[config.mk]
export PLATFORM = asap7
export DESIGN_NAME = lsu_bus_master
export DESIGN_NICKNAME = d
export VERILOG_FILES = /design/src/rtl/lsu_pkg.sv /design/src/rtl/lsu_load_align.sv /design/src/rtl/lsu_bus_master.sv
export SDC_FILE = /design/constraint.sdc
export NUM_CORES = 1
export LEC_CHECK = 0
export BUFFER_PORTS_ARGS = -buffer_cell BUFx2_ASAP7_75t_R
export CAP_MARGIN = 5
export CORE_ASPECT_RATIO = 1.2
export CORE_UTILIZATION = 43
export CORNER = WC
export DETAILED_ROUTE_END_ITERATION = 12
export GPL_TIMING_DRIVEN = 0
export PLACE_DENSITY = 0.66
export SLEW_MARGIN = 25
export SYNTH_ARGS = -nofsm -noshare
export SYNTH_HDL_FRONTEND = slang
export SYNTH_SLANG_ARGS = --single-unit
[constraint.sdc]
# times in ps, capacitances in fF
create_clock -name clk -period 705 [get_ports clk]
set_input_delay 70.5 -clock clk [delete_from_list [all_inputs] [get_ports clk]]
set_output_delay 70.5 -clock clk [all_outputs]
set_load 1 [all_outputs]
[src/rtl/lsu_pkg.sv]
// rtl/lsu_pkg.sv - shared types, funct3 encodings and lane helpers for the load/store bus master
package lsu_pkg;

    typedef enum logic [1:0] {
        IDLE   = 2'd0,
        SETUP  = 2'd1,
        ACCESS = 2'd2,
        RESP   = 2'd3
    } lsu_state_t;

    localparam logic [2:0] F3_LB  = 3'b000;
    localparam logic [2:0] F3_LH  = 3'b001;
    localparam logic [2:0] F3_LW  = 3'b010;
    localparam logic [2:0] F3_LBU = 3'b100;
    localparam logic [2:0] F3_LHU = 3'b101;

    // Access size is funct3[1:0]; 2'b11 has no RV32I meaning.
    typedef enum logic [1:0] {
        SZ_B = 2'b00,
        SZ_H = 2'b01,
        SZ_W = 2'b10,
        SZ_X = 2'b11
    } lsu_size_t;

    function automatic logic decode_err(input logic we, input logic [1:0] a, input logic [2:0] f3);
        case (lsu_size_t'(f3[1:0]))
            SZ_X:    decode_err = 1'b1;
            SZ_H:    decode_err = (we & f3[2]) | a[0];
            SZ_W:    decode_err = (we & f3[2]) | (a != 2'b00);
            default: decode_err = we & f3[2];
        endcase
    endfunction

    function automatic logic [3:0] lane_strb(input lsu_size_t sz, input logic [1:0] a);
        case (sz)
            SZ_B:    lane_strb = 4'b0001 << a;
            SZ_H:    lane_strb = a[1] ? 4'b1100 : 4'b0011;
            default: lane_strb = 4'b1111;
        endcase
    endfunction

    function automatic logic [31:0] lane_wdata(input lsu_size_t sz, input logic [31:0] d);
        case (sz)
            SZ_B:    lane_wdata = {4{d[7:0]}};
            SZ_H:    lane_wdata = {2{d[15:0]}};
            default: lane_wdata = d;
        endcase
    endfunction

endpackage

[src/rtl/lsu_load_align.sv]
// rtl/lsu_load_align.sv - selects the addressed byte/half of a read word and sign/zero-extends it
module lsu_load_align
    import lsu_pkg::*;
(
    input  logic [31:0] rword,
    input  logic [1:0]  addr,
    input  logic [2:0]  func3,
    output logic [31:0] rdata
);

    logic [7:0]  sel_b;
    logic [15:0] sel_h;

    always_comb begin
        sel_b = rword[{addr, 3'b000} +: 8];
        sel_h = addr[1] ? rword[31:16] : rword[15:0];
        case (func3)
            F3_LB:          rdata = {{24{sel_b[7]}}, sel_b};
            F3_LBU:         rdata = {24'd0, sel_b};
            F3_LH:          rdata = {{16{sel_h[15]}}, sel_h};
            F3_LHU:         rdata = {16'd0, sel_h};
            F3_LW:          rdata = rword;
            default:        rdata = rword;
        endcase
    end

endmodule

[src/rtl/lsu_bus_master.sv]
// rtl/lsu_bus_master.sv - RV32I load/store initiator driving an APB-style data bus
module lsu_bus_master
    import lsu_pkg::*;
#(
    parameter int TIMEOUT_CYCLES = 16
)
(
    input  logic        clk,
    input  logic        reset,
    input  logic        req_valid,
    output logic        req_ready,
    input  logic        req_we,
    input  logic [31:0] req_addr,
    input  logic [31:0] req_wdata,
    input  logic [2:0]  req_func3,
    output logic        resp_valid,
    output logic        resp_err,
    output logic [31:0] resp_rdata,
    output logic        bus_sel,
    output logic        bus_enable,
    output logic        bus_write,
    output logic [31:0] bus_addr,
    output logic [31:0] bus_wdata,
    output logic [3:0]  bus_strb,
    input  logic [31:0] bus_rdata,
    input  logic        bus_ready
);

    localparam int CW = (TIMEOUT_CYCLES > 0) ? $clog2(TIMEOUT_CYCLES + 1) : 1;
    localparam logic [CW-1:0] TLAST = (TIMEOUT_CYCLES > 0) ? CW'(TIMEOUT_CYCLES - 1) : '0;

    lsu_state_t    state, state_n;
    logic          r_we;
    logic [31:0]   r_addr;
    logic [2:0]    r_func3;
    logic [31:0]   r_wdata;
    logic [3:0]    r_strb;
    logic          r_err;
    logic [31:0]   r_rdata;
    logic [CW-1:0] tcnt;

    logic          dec_err;
    logic          timeout;
    logic [31:0]   load_rdata;

    assign dec_err = decode_err(req_we, req_addr[1:0], req_func3);
    // tcnt holds the number of ACCESS cycles already completed, so TLAST marks the final allowed one.
    assign timeout = (TIMEOUT_CYCLES != 0) && (tcnt == TLAST) && !bus_ready;

    lsu_load_align u_align (
        .rword (bus_rdata),
        .addr  (r_addr[1:0]),
        .func3 (r_func3),
        .rdata (load_rdata)
    );

    always_ff @(posedge clk or posedge reset) begin
        if (reset) state <= IDLE;
        else       state <= state_n;
    end

    always_comb begin
        state_n    = state;
        req_ready  = 1'b0;
        bus_sel    = 1'b0;
        bus_enable = 1'b0;
        resp_valid = 1'b0;
        unique case (state)
            IDLE: begin
                req_ready = 1'b1;
                if (req_valid) state_n = dec_err ? RESP : SETUP;
            end
            SETUP: begin
                bus_sel = 1'b1;
                state_n = ACCESS;
            end
            ACCESS: begin
                bus_sel    = 1'b1;
                bus_enable = 1'b1;
                if (bus_ready || timeout) state_n = RESP;
            end
            RESP: begin
                resp_valid = 1'b1;
                state_n    = IDLE;
            end
            default: state_n = IDLE;
        endcase
        bus_write  = bus_sel & r_we;
        bus_addr   = bus_sel ? {r_addr[31:2], 2'b00} : 32'd0;
        bus_wdata  = bus_sel ? r_wdata : 32'd0;
        bus_strb   = bus_sel ? r_strb : 4'd0;
        resp_err   = resp_valid & r_err;
        resp_rdata = resp_valid ? r_rdata : 32'd0;
    end

    always_ff @(posedge clk or posedge reset) begin
        if (reset) begin
            r_we    <= 1'b0;
            r_addr  <= '0;
            r_func3 <= '0;
            r_wdata <= '0;
            r_strb  <= '0;
            r_err   <= 1'b0;
            r_rdata <= '0;
            tcnt    <= '0;
        end else begin
            case (state)
                IDLE: begin
                    if (req_valid) begin
                        r_we    <= req_we;
                        r_addr  <= req_addr;
                        r_func3 <= req_func3;
                        r_wdata <= lane_wdata(lsu_size_t'(req_func3[1:0]), req_wdata);
                        r_strb  <= req_we ? lane_strb(lsu_size_t'(req_func3[1:0]), req_addr[1:0]) : 4'd0;
                        r_err   <= dec_err;
                        r_rdata <= '0;
                        tcnt    <= '0;
                    end
                end
                ACCESS: begin
                    if (bus_ready)
                        r_rdata <= r_we ? 32'd0 : load_rdata;
                    else if (timeout)
                        r_err <= 1'b1;
                    else if (TIMEOUT_CYCLES != 0)
                        tcnt <= tcnt + CW'(1);
                end
                default: ;
            endcase
        end
    end

endmodule
# After elaboration in Yosys (flattened, before gate mapping)
# Cells that the tools add are included.
# op_classes
n_mul	0
n_bitwise	5
reduce_logical	14
shift	2
n_div	0
addsub	1
eq_ne	16
n_mux	31
order_cmp	0
# ops
operator	count
32-bit two-way mux	6
32-bit one-hot mux with 2 select lines	2
32-bit one-hot mux with 4 select lines	1
32-bit by 6-bit variable part select with 8-bit output	1
16-bit two-way mux	1
5-bit two-way mux	3
4-bit two-way mux	3
2-bit inequality test (second input constant)	6
5-bit one-hot mux with 2 select lines	1
2-bit == test (second input constant)	4
2-bit one-hot mux with 4 select lines	1
4-bit one-hot mux with 2 select lines	1
4-bit AND reduction	2
1-bit two-way mux	7
3-bit == test (second input constant)	2
2-bit two-way mux	3
5-bit by 1-bit adder with 5-bit output (second input constant)	1
5-bit by 4-bit == test with 1-bit output (second input constant)	1
2-bit by 1-bit == test with 1-bit output (second input constant)	2
2-bit zero test	2
2-bit AND reduction	2
2-bit nonzero test	2
1-bit by 2-bit left shift with 4-bit output (first input constant)	1
1-bit AND	3
10 further kinds	11
# word_totals
reg_bits	112
mem_bits_rw	0
latchBits	0
in_bits	104
romBits	0
n_memories	0
word_cells	78

# Logic depth before layout (Yosys ltp)
# Gate-level depths: netlist (run 1).
# logic_depth
depth_word	6
mapped_depth	8
mapped_depth_nobuf	6

# Cells and area by module
# From an unflattened synthesis (run 1), not the netlist that was laid out.
# hier_totals
hier_cells	709
area_unflattened_um2	98.167
# by_module_without_submodules
mod	n_inst	cells_per_inst	seq_area_each_um2	area_per_inst_um2
lsu_bus_master	1	619	42.457	87.786
lsu_load_align	1	90	0.000	10.381

# Worst setup path after synthesis (run 1)
# No wires, ideal clock.
# synth_timing
kind	reg2out
start	register state[1]
end	output bus_addr[14]
slack_ps	281.2
required_time_ps	634.5
stages_incl_launch_ff	6
path_buffers	2
t_arrival_ps	353.3
cell_sequence	DFFASRHQNx1 -> OR2x2 -> NAND2x1 -> BUFx2 -> BUFx2 -> NOR2x1
# synth_via
elab_chain_len	4
# synth_lines
item	line_no	source
start: declaration	lsu_bus_master.sv:32	lsu_state_t state, state_n;
start signal: assignment	lsu_bus_master.sv:59	else state <= state_n;
2-bit == test / 2-bit by 1-bit == test with 1-bit output (equally long branches)	lsu_bus_master.sv:68	unique case (state)
2-bit OR reduction (no line) *	-	
1-bit two-way mux *	lsu_bus_master.sv:68	
32-bit two-way mux *	lsu_bus_master.sv:89	bus_addr = bus_sel ? {r_addr[31:2], 2'b00} : 32'd0;
end: declaration	lsu_bus_master.sv:22	output logic [31:0] bus_addr,
# Mark *: on every way between the ends. The rest lies on a longest branch, timed or not.

# Final worst setup path (run 1)
# layout_timing
start	register state[1]
end	output bus_wdata[22]
# layout_via
elab_chain_len	4
# layout_lines
item	line_no	source
2-bit == test / 2-bit by 1-bit == test with 1-bit output (equally long branches)	lsu_bus_master.sv:68	
2-bit OR reduction (no line) *	-	
1-bit two-way mux *	lsu_bus_master.sv:68	
32-bit two-way mux *	lsu_bus_master.sv:90	bus_wdata = bus_sel ? r_wdata : 32'd0;
end: declaration	lsu_bus_master.sv:23	output logic [31:0] bus_wdata,
# Marked as above.

==> out/metrics.cfg, run 1 <==
[timing]
final_max_slew_viol_count=0
final.setup.tns_ps=0
finalSetupViolCount=0
fin_skew_ps=7.11
finalHoldViolCount=0
worst_pin_slew_ps=129
maxSlewHeadroom_pct=59.8
post-route-min-period_ps=617
clock.fmax_mhz=1620
fin_crit_sh_pct=87.5
hold_ws_ps=8.56
rsz0062_at_grt=false

[die]
coreArea_um2=212
dieHeight_um=18.0
die_x_um=15.3
ioPinCount=210
rows=59
die-area_um2=276
initial_core_util_pct=43.4

[synthesis]
ys_seq_area_share_pct=46.2
syn-instance-count=644
yosys_warnings=1
async_flop_share_pct=100
yosysUniqueCellTypes=30
synth.avg_cell_area_um2=0.143
synth_area_um2=91.9
ys_seq_elements=112
synth_flop_cell=DFFASRHQNx1

[clock_tree]
cts_max_level=3
numClockSinks=112
clockBufferDepth=2
cts_buffers=9
clk_pin_slew_ps=50
cts_setup_buffers=0
root_buffer=BUFx4
clock_latency_ps=101
cts_tree=done

[route]
dr_wl_m3_um=1180
dr.pass1.iters=4
drc=0
dr_wl_m4_um=272
dr_total_vias=7582
post_drt_wl_per_cell_um=2.01
viasPerCell=6.50
wl_m2_um=796
drt_iter0_markers=227
routed_wirelength_um=2340
antenna_left=0

[critical_path]
arrival_ps=547
critPathKind=register to output port
endpoint_kind=output port
crit_required_ps=635
path_max_fanout=10
start_kind=register

[finish]
n_antenna_cell=0
final_area_um2=124
fin_util_pct=58.4
nets=1148
area_growth_pct=34.6
drive_above_1_share_pct=45.5
final_common_cell=BUFx2
layout_common_cells=BUFx2 (316), NOR2x1 (112), DFFASRHQNx1 (112), TIEHIx1 (112), NAND2x1 (73)

[global_route]
m4_usage_pct=4.64
grt_use_m3_pct=21.9
grt_pass1_wl_um=3600
grtUsageTotal_pct=10.3
overflow=0
busiest_layer=M3
grt_pass1_vias=7074
grt_max_degree=31
globalRoutem2Util_pct=21.2

[place]
dpl.hpwl_um=1850
dpl_cell_area_um2=117
port_buffers=206
gp_congestion=0.584

[outcome]
status=completed

[worst_hold_path]
hold_path_class=primary input to register

[pwr]
p_total_uw=852
cellLeakagePower_uw=1.22
peakVddDrop_mv=2.16
power_density_nw_per_um2=6890

[run]
max_cap_violations=0

[worst max-delay path, stage by stage (launching register included)]
cell and delay, ps:
DFFASRHQNx1 141, OR2x2 57, NAND2x1 25, BUFx2 65
BUFx2 80, NOR2x1 32, BUFx2 38
[layout make-up]
class | count | area [um^2]
Fill cell | 1210 | 88.0
Multi-Input combinational cell | 419 | 42.8
Sequential cell | 112 | 42.5
Timing Repair Buffer | 277 | 21.2
Tie cell | 114 | 4.99
Buffer | 50 | 3.86
Tap cell | 118 | 3.44
Inverter | 61 | 2.74
Clock buffer | 10 | 1.12
Clock inverter | 6 | 1.06
[per-layer routing]
| layer | vias to the layer above | share of wire (%) |
|---|---|---|
| M4 | 116 | 12 |
| M3 | 488 | 51 |
| M5 | 0 | 3.8 |
| M7 | - | 0 |
| M1 | 2843 | - |
| M2 | 4135 | 34 |
| M6 | 0 | 0 |
[kinds of logic after synthesis]
logic type             Yosys count  share of synthesized area, %
buffers and inverters          111                          7.14
AND/OR/NAND/NOR                226                          21.8
flip-flops                     112                          46.2
other                            2                        0.0952
AO/OA/AOI/OAI                  193                          24.8
[state kept, by name (all words and copies together), names as in the netlist]
register and cells:
tcnt 5, r_func3 3, r_err 1, r_addr 32
r_rdata 32, state 2, r_we 1, r_wdata 32
r_strb 4
[synth_stat cells, drive strengths merged, types with 3 or more instances]
library cell,count,area (um^2)
AND2,17,1.49
AND3,11,0.962
AO21,30,2.62
AO22,5,0.656
AO221,16,2.48
AO222,15,2.62
AOI21,22,2.57
BUF,50,3.86
DFFASRHQN,112,42.5
INV,61,2.70
NAND2,75,6.68
NOR2,112,9.80
OA21,55,5.61
OA211,28,3.27
OAI21,13,1.52
OAI22,8,1.17
OR2,3,0.262
OR3,4,0.350
[final timing paths]
path                                     from             to  cells after the start  slack, ps
worst min register to register      r_strb[2]      r_strb[2]                      1         84
worst min-delay path            bus_rdata[23]    r_rdata[23]                      2          9
worst max-delay path                 state[1]  bus_wdata[22]                      6         88
max in group asynchronous               reset      r_strb[2]                      7        503
min in group asynchronous               reset     r_addr[20]                      4         25
worst max register to register       state[1]    r_rdata[19]                      7        245
[power breakdown]
part           internal [uW]  switching [uW]
Sequential               247            59.0
Clock                   28.1            54.3
Combinational            234             229
[per-stage QoR]
| step | setup WS (ps) | std cells |
|---|---|---|
| final | 87.9 | 1167 |
| after global routing | 65.8 | 1167 |
| after CTS | 86.7 | 1152 |
| after detailed placement | 209 | 1084 |
| after global placement | -83.8 | 1080 |
| after floorplan | 106 | 756 |
[timing repair]
action / CTS / global route
hold buffers: 52 / 15
endpoints found under the hold margin: 63 / 15
gates resized for setup: 0 / 0
(Power assumes the default switching activity.)
==> inputs of run 2 (changes only) <==
--- a/config.mk
+++ b/config.mk
@@ -12,7 +12,7 @@
 export CORNER = WC
 export DETAILED_ROUTE_END_ITERATION = 12
 export GPL_TIMING_DRIVEN = 0
-export PLACE_DENSITY = 0.66
+export PLACE_DENSITY = 0.78
 export SLEW_MARGIN = 25
 export SYNTH_ARGS = -nofsm -noshare
 export SYNTH_HDL_FRONTEND = slang
==> constraint.sdc (replaced) <==
# times in ps, capacitances in fF
create_clock -name clk -period 705 [get_ports clk]
set_input_delay 70.5 -clock clk [delete_from_list [all_inputs] [get_ports clk]]
set_output_delay 70.5 -clock clk [all_outputs]
set_load 5 [all_outputs]
==> run 2 against run 1 <==
  * Clock skew about the same
  * Via count down 0.59%
  * Global-route usage down 0.18 points
  * Register-to-register slack about the same
  * Clock-buffer cell count unchanged
  * Fmax down 1.1%
  * Critical path type unchanged
  * Largest power group unchanged
==> out/metrics.cfg, run 2 (same netlist as run 1, synthesis figures left out) <==
[timing]
final_max_slew_viol_count=0
finalHoldViolCount=0
worst_pin_slew_ps=119
fin_skew_ps=7.06
post-route-min-period_ps=624
clock.fmax_mhz=1600
maxSlewHeadroom_pct=62.9
setup_ws_ps=80.8
finalSetupViolCount=0
fin_crit_sh_pct=88.5
rsz0062_at_grt=false

[route]
post_drt_wl_per_cell_um=2.02
antenna_left=0
dr_total_vias=7537
dr_wl_m4_um=352
viasPerCell=6.53
dr.pass1.iters=4
routed_wirelength_um=2330
drc=0
wl_m2_um=750
drt_iter0_markers=159
dr_wl_m3_um=1140

[die]
initial_core_util_pct=43.4
die-area_um2=276
coreArea_um2=212
ioPinCount=210
die_x_um=15.3
rows=59
dieHeight_um=18.0

[pwr]
cellLeakagePower_uw=1.20
p_total_uw=973
power_density_nw_per_um2=7940
peakVddDrop_mv=2.31

[finish]
reg_top3=r_addr: 32 flops, r_rdata: 32 flops, r_wdata: 32 flops
multi_input_area_um2=42.8
drive_above_1_share_pct=44.8
final_common_cell=BUFx2
area_growth_pct=33.4
regArea_um2=42.5
n_antenna_cell=0
layout_common_cells=BUFx2 (304), NOR2x1 (112), DFFASRHQNx1 (112), TIEHIx1 (112), NAND2x1 (73)
final_area_um2=123
nets=1136
fillCellCount=1104

[critical_path]
critPathKind=register to output port
crit_required_ps=635
path_max_fanout=10
arrival_ps=554
start_kind=register
worst-r2r-cell-count=7
endpoint_kind=output port

[place]
dpl_cell_area_um2=116
dpl.hpwl_um=1830
pre_cts_ws_ps=198
gp_congestion=0.607
port_buffers=206

[global_route]
grt_pass1_vias=7199
grtUsageTotal_pct=10.2
grt_pass1_wl_um=3560
overflow=0
grt_max_degree=30

[clock_tree]
clock_latency_ps=100
cts_tree=done
clockBufferDepth=2
root_buffer=BUFx4
cts_resized=0
numClockSinks=112
cts_buffers=9
clk_pin_slew_ps=49
cts_max_level=3

[run]
max_cap_violations=0

[worst_hold_path]
hold_depth=2
hold_path_class=primary input to register

[outcome]
status=completed

run 2: cell types whose count changed in the layout (fill, tap and decap cells not counted), moves of 2 or more:
cell     before  now
BUFx2       316  304
BUFx12f       0    2
BUFx16f       4    2
INVx5         0    2
run 2: metrics by stage:
step	utilization [%]	cells	TNS, ps	hold slack (ps)
3_5_place_dp	55.0	1084	0	86.2
3_3_place_gp	54.5	1080	-7472	84.9
6_report	57.9	1155	0	5.91
5_1_grt	57.9	1155	0	0.386
4_1_cts	57.4	1140	0	0.765
2_1_floorplan	-	756	0	79.8
run 2: per-layer routing:
layer	share of wire (%)	GRT usage (%)	vias to the layer above
M7	0	0	-
M6	0	0	0
M5	3.8	3.21	0
M4	15	4.38	97
M3	49	20.5	584
M2	32	22.0	4037
M1	-	-	2819
run 2: final timing paths:
check | from | endpoint | slack (ps)
worst max register to register | state[1] | r_rdata[23] | 244
worst min-delay path | req_we | r_we | 6
max in group asynchronous | reset | r_addr[3] | 535
worst min register to register | r_rdata[15] | r_rdata[15] | 85
worst max-delay path | state[1] | bus_wdata[15] | 81
min in group asynchronous | reset | r_func3[0] | 31
run 2: area by class of cell:
type	count	area share [%]
plain buffers	50	3.15
clock buffers	10	0.892
clock inverters	6	0.845
inverters	61	2.24
multi-input cells	419	34.9
flip-flops and latches	112	34.6
well taps	118	2.81
tie cells	114	4.07
repair buffers	265	16.5
run 2: report_power, final:
part           total, uW  switching [uW]  internal (uW)
sequential           307            59.8            247
clock               79.0            52.3           26.6
combinational        587             351            236
run 2: repair_timing:
item | 4_1_cts | 5_1_grt
endpoints found under the setup margin | 0 | 0
setup buffers | 0 | 0
hold buffers | 40 | 15
hold endpoints to repair | 55 | 16
run 2: critical path, stage by stage (launching register included):
cell and delay, ps:
DFFASRHQNx1 142, OR2x2 57, NAND2x1 27, BUFx2 64, BUFx2 79, NOR2x1 34, BUFx2 49
==> inputs of run 3 (changes only) <==
--- a/config.mk
+++ b/config.mk
@@ -7,12 +7,14 @@
 export LEC_CHECK = 0
 export BUFFER_PORTS_ARGS = -buffer_cell BUFx2_ASAP7_75t_R
 export CAP_MARGIN = 5
+export CELL_PAD_IN_SITES_DETAIL_PLACEMENT = 2
+export CELL_PAD_IN_SITES_GLOBAL_PLACEMENT = 2
 export CORE_ASPECT_RATIO = 1.2
-export CORE_UTILIZATION = 43
+export CORE_UTILIZATION = 34
 export CORNER = WC
 export DETAILED_ROUTE_END_ITERATION = 12
 export GPL_TIMING_DRIVEN = 0
-export PLACE_DENSITY = 0.78
+export PLACE_DENSITY = 0.91
 export SLEW_MARGIN = 25
 export SYNTH_ARGS = -nofsm -noshare
 export SYNTH_HDL_FRONTEND = slang
==> run 3 against run 2 <==
  * Register-to-register slack got worse by 12 ps
  * Combinational power is 3% higher
  * Wire length up 31%
  * Clock skew increased by 3.1 ps
  * Via count is 4.7% higher
  * Critical endpoint is now bus_wdata[7]
  * Non-clock buffer count is 14 higher
  * Global-route usage grew 0.66 points
  * Sequential power hardly changed
  * First-iteration DRC count grew 13%
  * Highest routed layer unchanged
  * Sequential cell count stayed put
==> out/metrics.cfg, run 3 (same netlist as run 1, synthesis figures left out) <==
[clock_tree]
clockBufferDepth=2
cts_buffers=9
clock_latency_ps=104
cts_max_level=3
root_buffer=BUFx4
clk_pin_slew_ps=59
numClockSinks=112
holdBufCountCts=62
cts_setup_buffers=0
cts_tree=done
cts_resized=0

[place]
dpl_cell_area_um2=117
dp.cells=1098
dpl.hpwl_um=2230
gp_congestion=0.562
port_buffers=206

[die]
dieHeight_um=20.0
die-area_um2=340
initial_core_util_pct=34.5
coreArea_um2=267
ioPinCount=210
rows=66
die_x_um=17.0

[timing]
fin_crit_sh_pct=90.3
maxSlewHeadroom_pct=59.7
finalHoldViolCount=0
clock.fmax_mhz=1570
final_max_slew_viol_count=0
rsz0062_at_grt=false
worst_pin_slew_ps=129
fin_skew_ps=10.1
post-route-min-period_ps=637
finalSetupViolCount=0

[route]
routed_wirelength_um=3060
viasPerCell=6.67
wl_m2_um=1040
drt_iter0_markers=180
dr.pass1.iters=4
post_drt_wl_per_cell_um=2.58
dr_wl_m3_um=1590
dr_total_vias=7892
drc=0
antenna_left=0
dr_wl_m4_um=337

[finish]
n_antenna_cell=0
area_growth_pct=35.2
final_area_um2=124
fillCellCount=1773
reg_top3=r_addr: 32 flops, r_rdata: 32 flops, r_wdata: 32 flops
layout_common_cells=BUFx2 (318), NOR2x1 (112), DFFASRHQNx1 (112), TIEHIx1 (112), NAND2x1 (73)
fin_cells=1183
nets=1150
drive_above_1_share_pct=45.6
final_common_cell=BUFx2

[critical_path]
path_max_fanout=10
rrSetupSlack_ps=232
critPathKind=register to output port
endpoint_kind=output port
arrival_ps=566
start_kind=register
crit_required_ps=635

[pwr]
p_int_uw=508
p_seq_share_pct=31.1
power_density_nw_per_um2=8020
switching_share_pct=48.8
combPwrFrac_pct=60.6
peakVddDrop_mv=1.82
power_switching_uw=486
cellLeakagePower_uw=1.22
clock_power_share_pct=8.3

[run]
max_cap_violations=0

[outcome]
status=completed

[global_route]
overflow=0
grt_pass1_vias=7906
grt_pass1_wl_um=4590
grt_max_degree=26
grtUsageTotal_pct=10.8

[worst_hold_path]
hold_path_class=primary input to register

==> run 3: power groups by stage <==
stage / Sequential (uW) / Combinational [uW] / Clock, uW
final: 309 / 604 / 82.8
after global routing: 314 / 629 / 88.4
after detailed placement: 312 / 595 / 0
after CTS: 308 / 602 / 84.0
after floorplan: 305 / 449 / 0
after global placement: 312 / 586 / 0
==> run 3: metrics by stage <==
step / setup WS, ps / hold slack [ps] / total power, uW / utilization [%] / setup TNS, ps
detailed placement: 193 / 86.4 / 908 / 43.8 / 0
global placement: -105 / 85.1 / 897 / 43.4 / -11029
global route: 40.7 / 5.18 / 1030 / 46.6 / 0
floorplan: 106 / 79.8 / 754 / - / 0
CTS: 63.2 / 0.0682 / 995 / 46.4 / 0
finish: 68.5 / 14.0 / 996 / 46.6 / 0
==> run 3: area by class of cell <==
cell class,instances,area (um^2),share of cell area (%)
inverter,61,2.74,2.21
sequential,112,42.5,34.2
tap,132,3.85,3.10
tie,114,4.99,4.01
timing repair buffer,279,21.2,17.1
buffer,50,3.86,3.11
clock buffer,9,0.919,0.739
clock inverter,7,1.43,1.15
multi-input combinational,419,42.8,34.4
==> run 3: metal layers <==
layer	GRT usage [%]	up-vias	share of wire, %
M3	23.5	497	52
M2	21.9	4450	34
M1	-	2847	-
M6	0	0	0
M5	2.39	0	2.8
M7	0	-	0
M4	4.74	98	11
==> run 3: worst max-delay path, cell delays in order, from the launching register on <==
cell and delay [ps]:
DFFASRHQNx1 143, OR2x2 58, NAND2x1 26, BUFx2 64, BUFx2 81, NOR2x1 36, BUFx2 49
==> run 3: final timing paths <==
| kind | startpoint | endpoint | depth (start not counted) |
|---|---|---|---|
| min in group asynchronous | reset | r_rdata[28] | 4 |
| max reg2reg | state[1] | r_rdata[18] | 7 |
| max in group asynchronous | reset | r_wdata[14] | 6 |
| max | state[1] | bus_wdata[7] | 6 |
| min | req_addr[28] | r_addr[28] | 3 |
| min reg2reg | r_rdata[10] | r_rdata[10] | 1 |
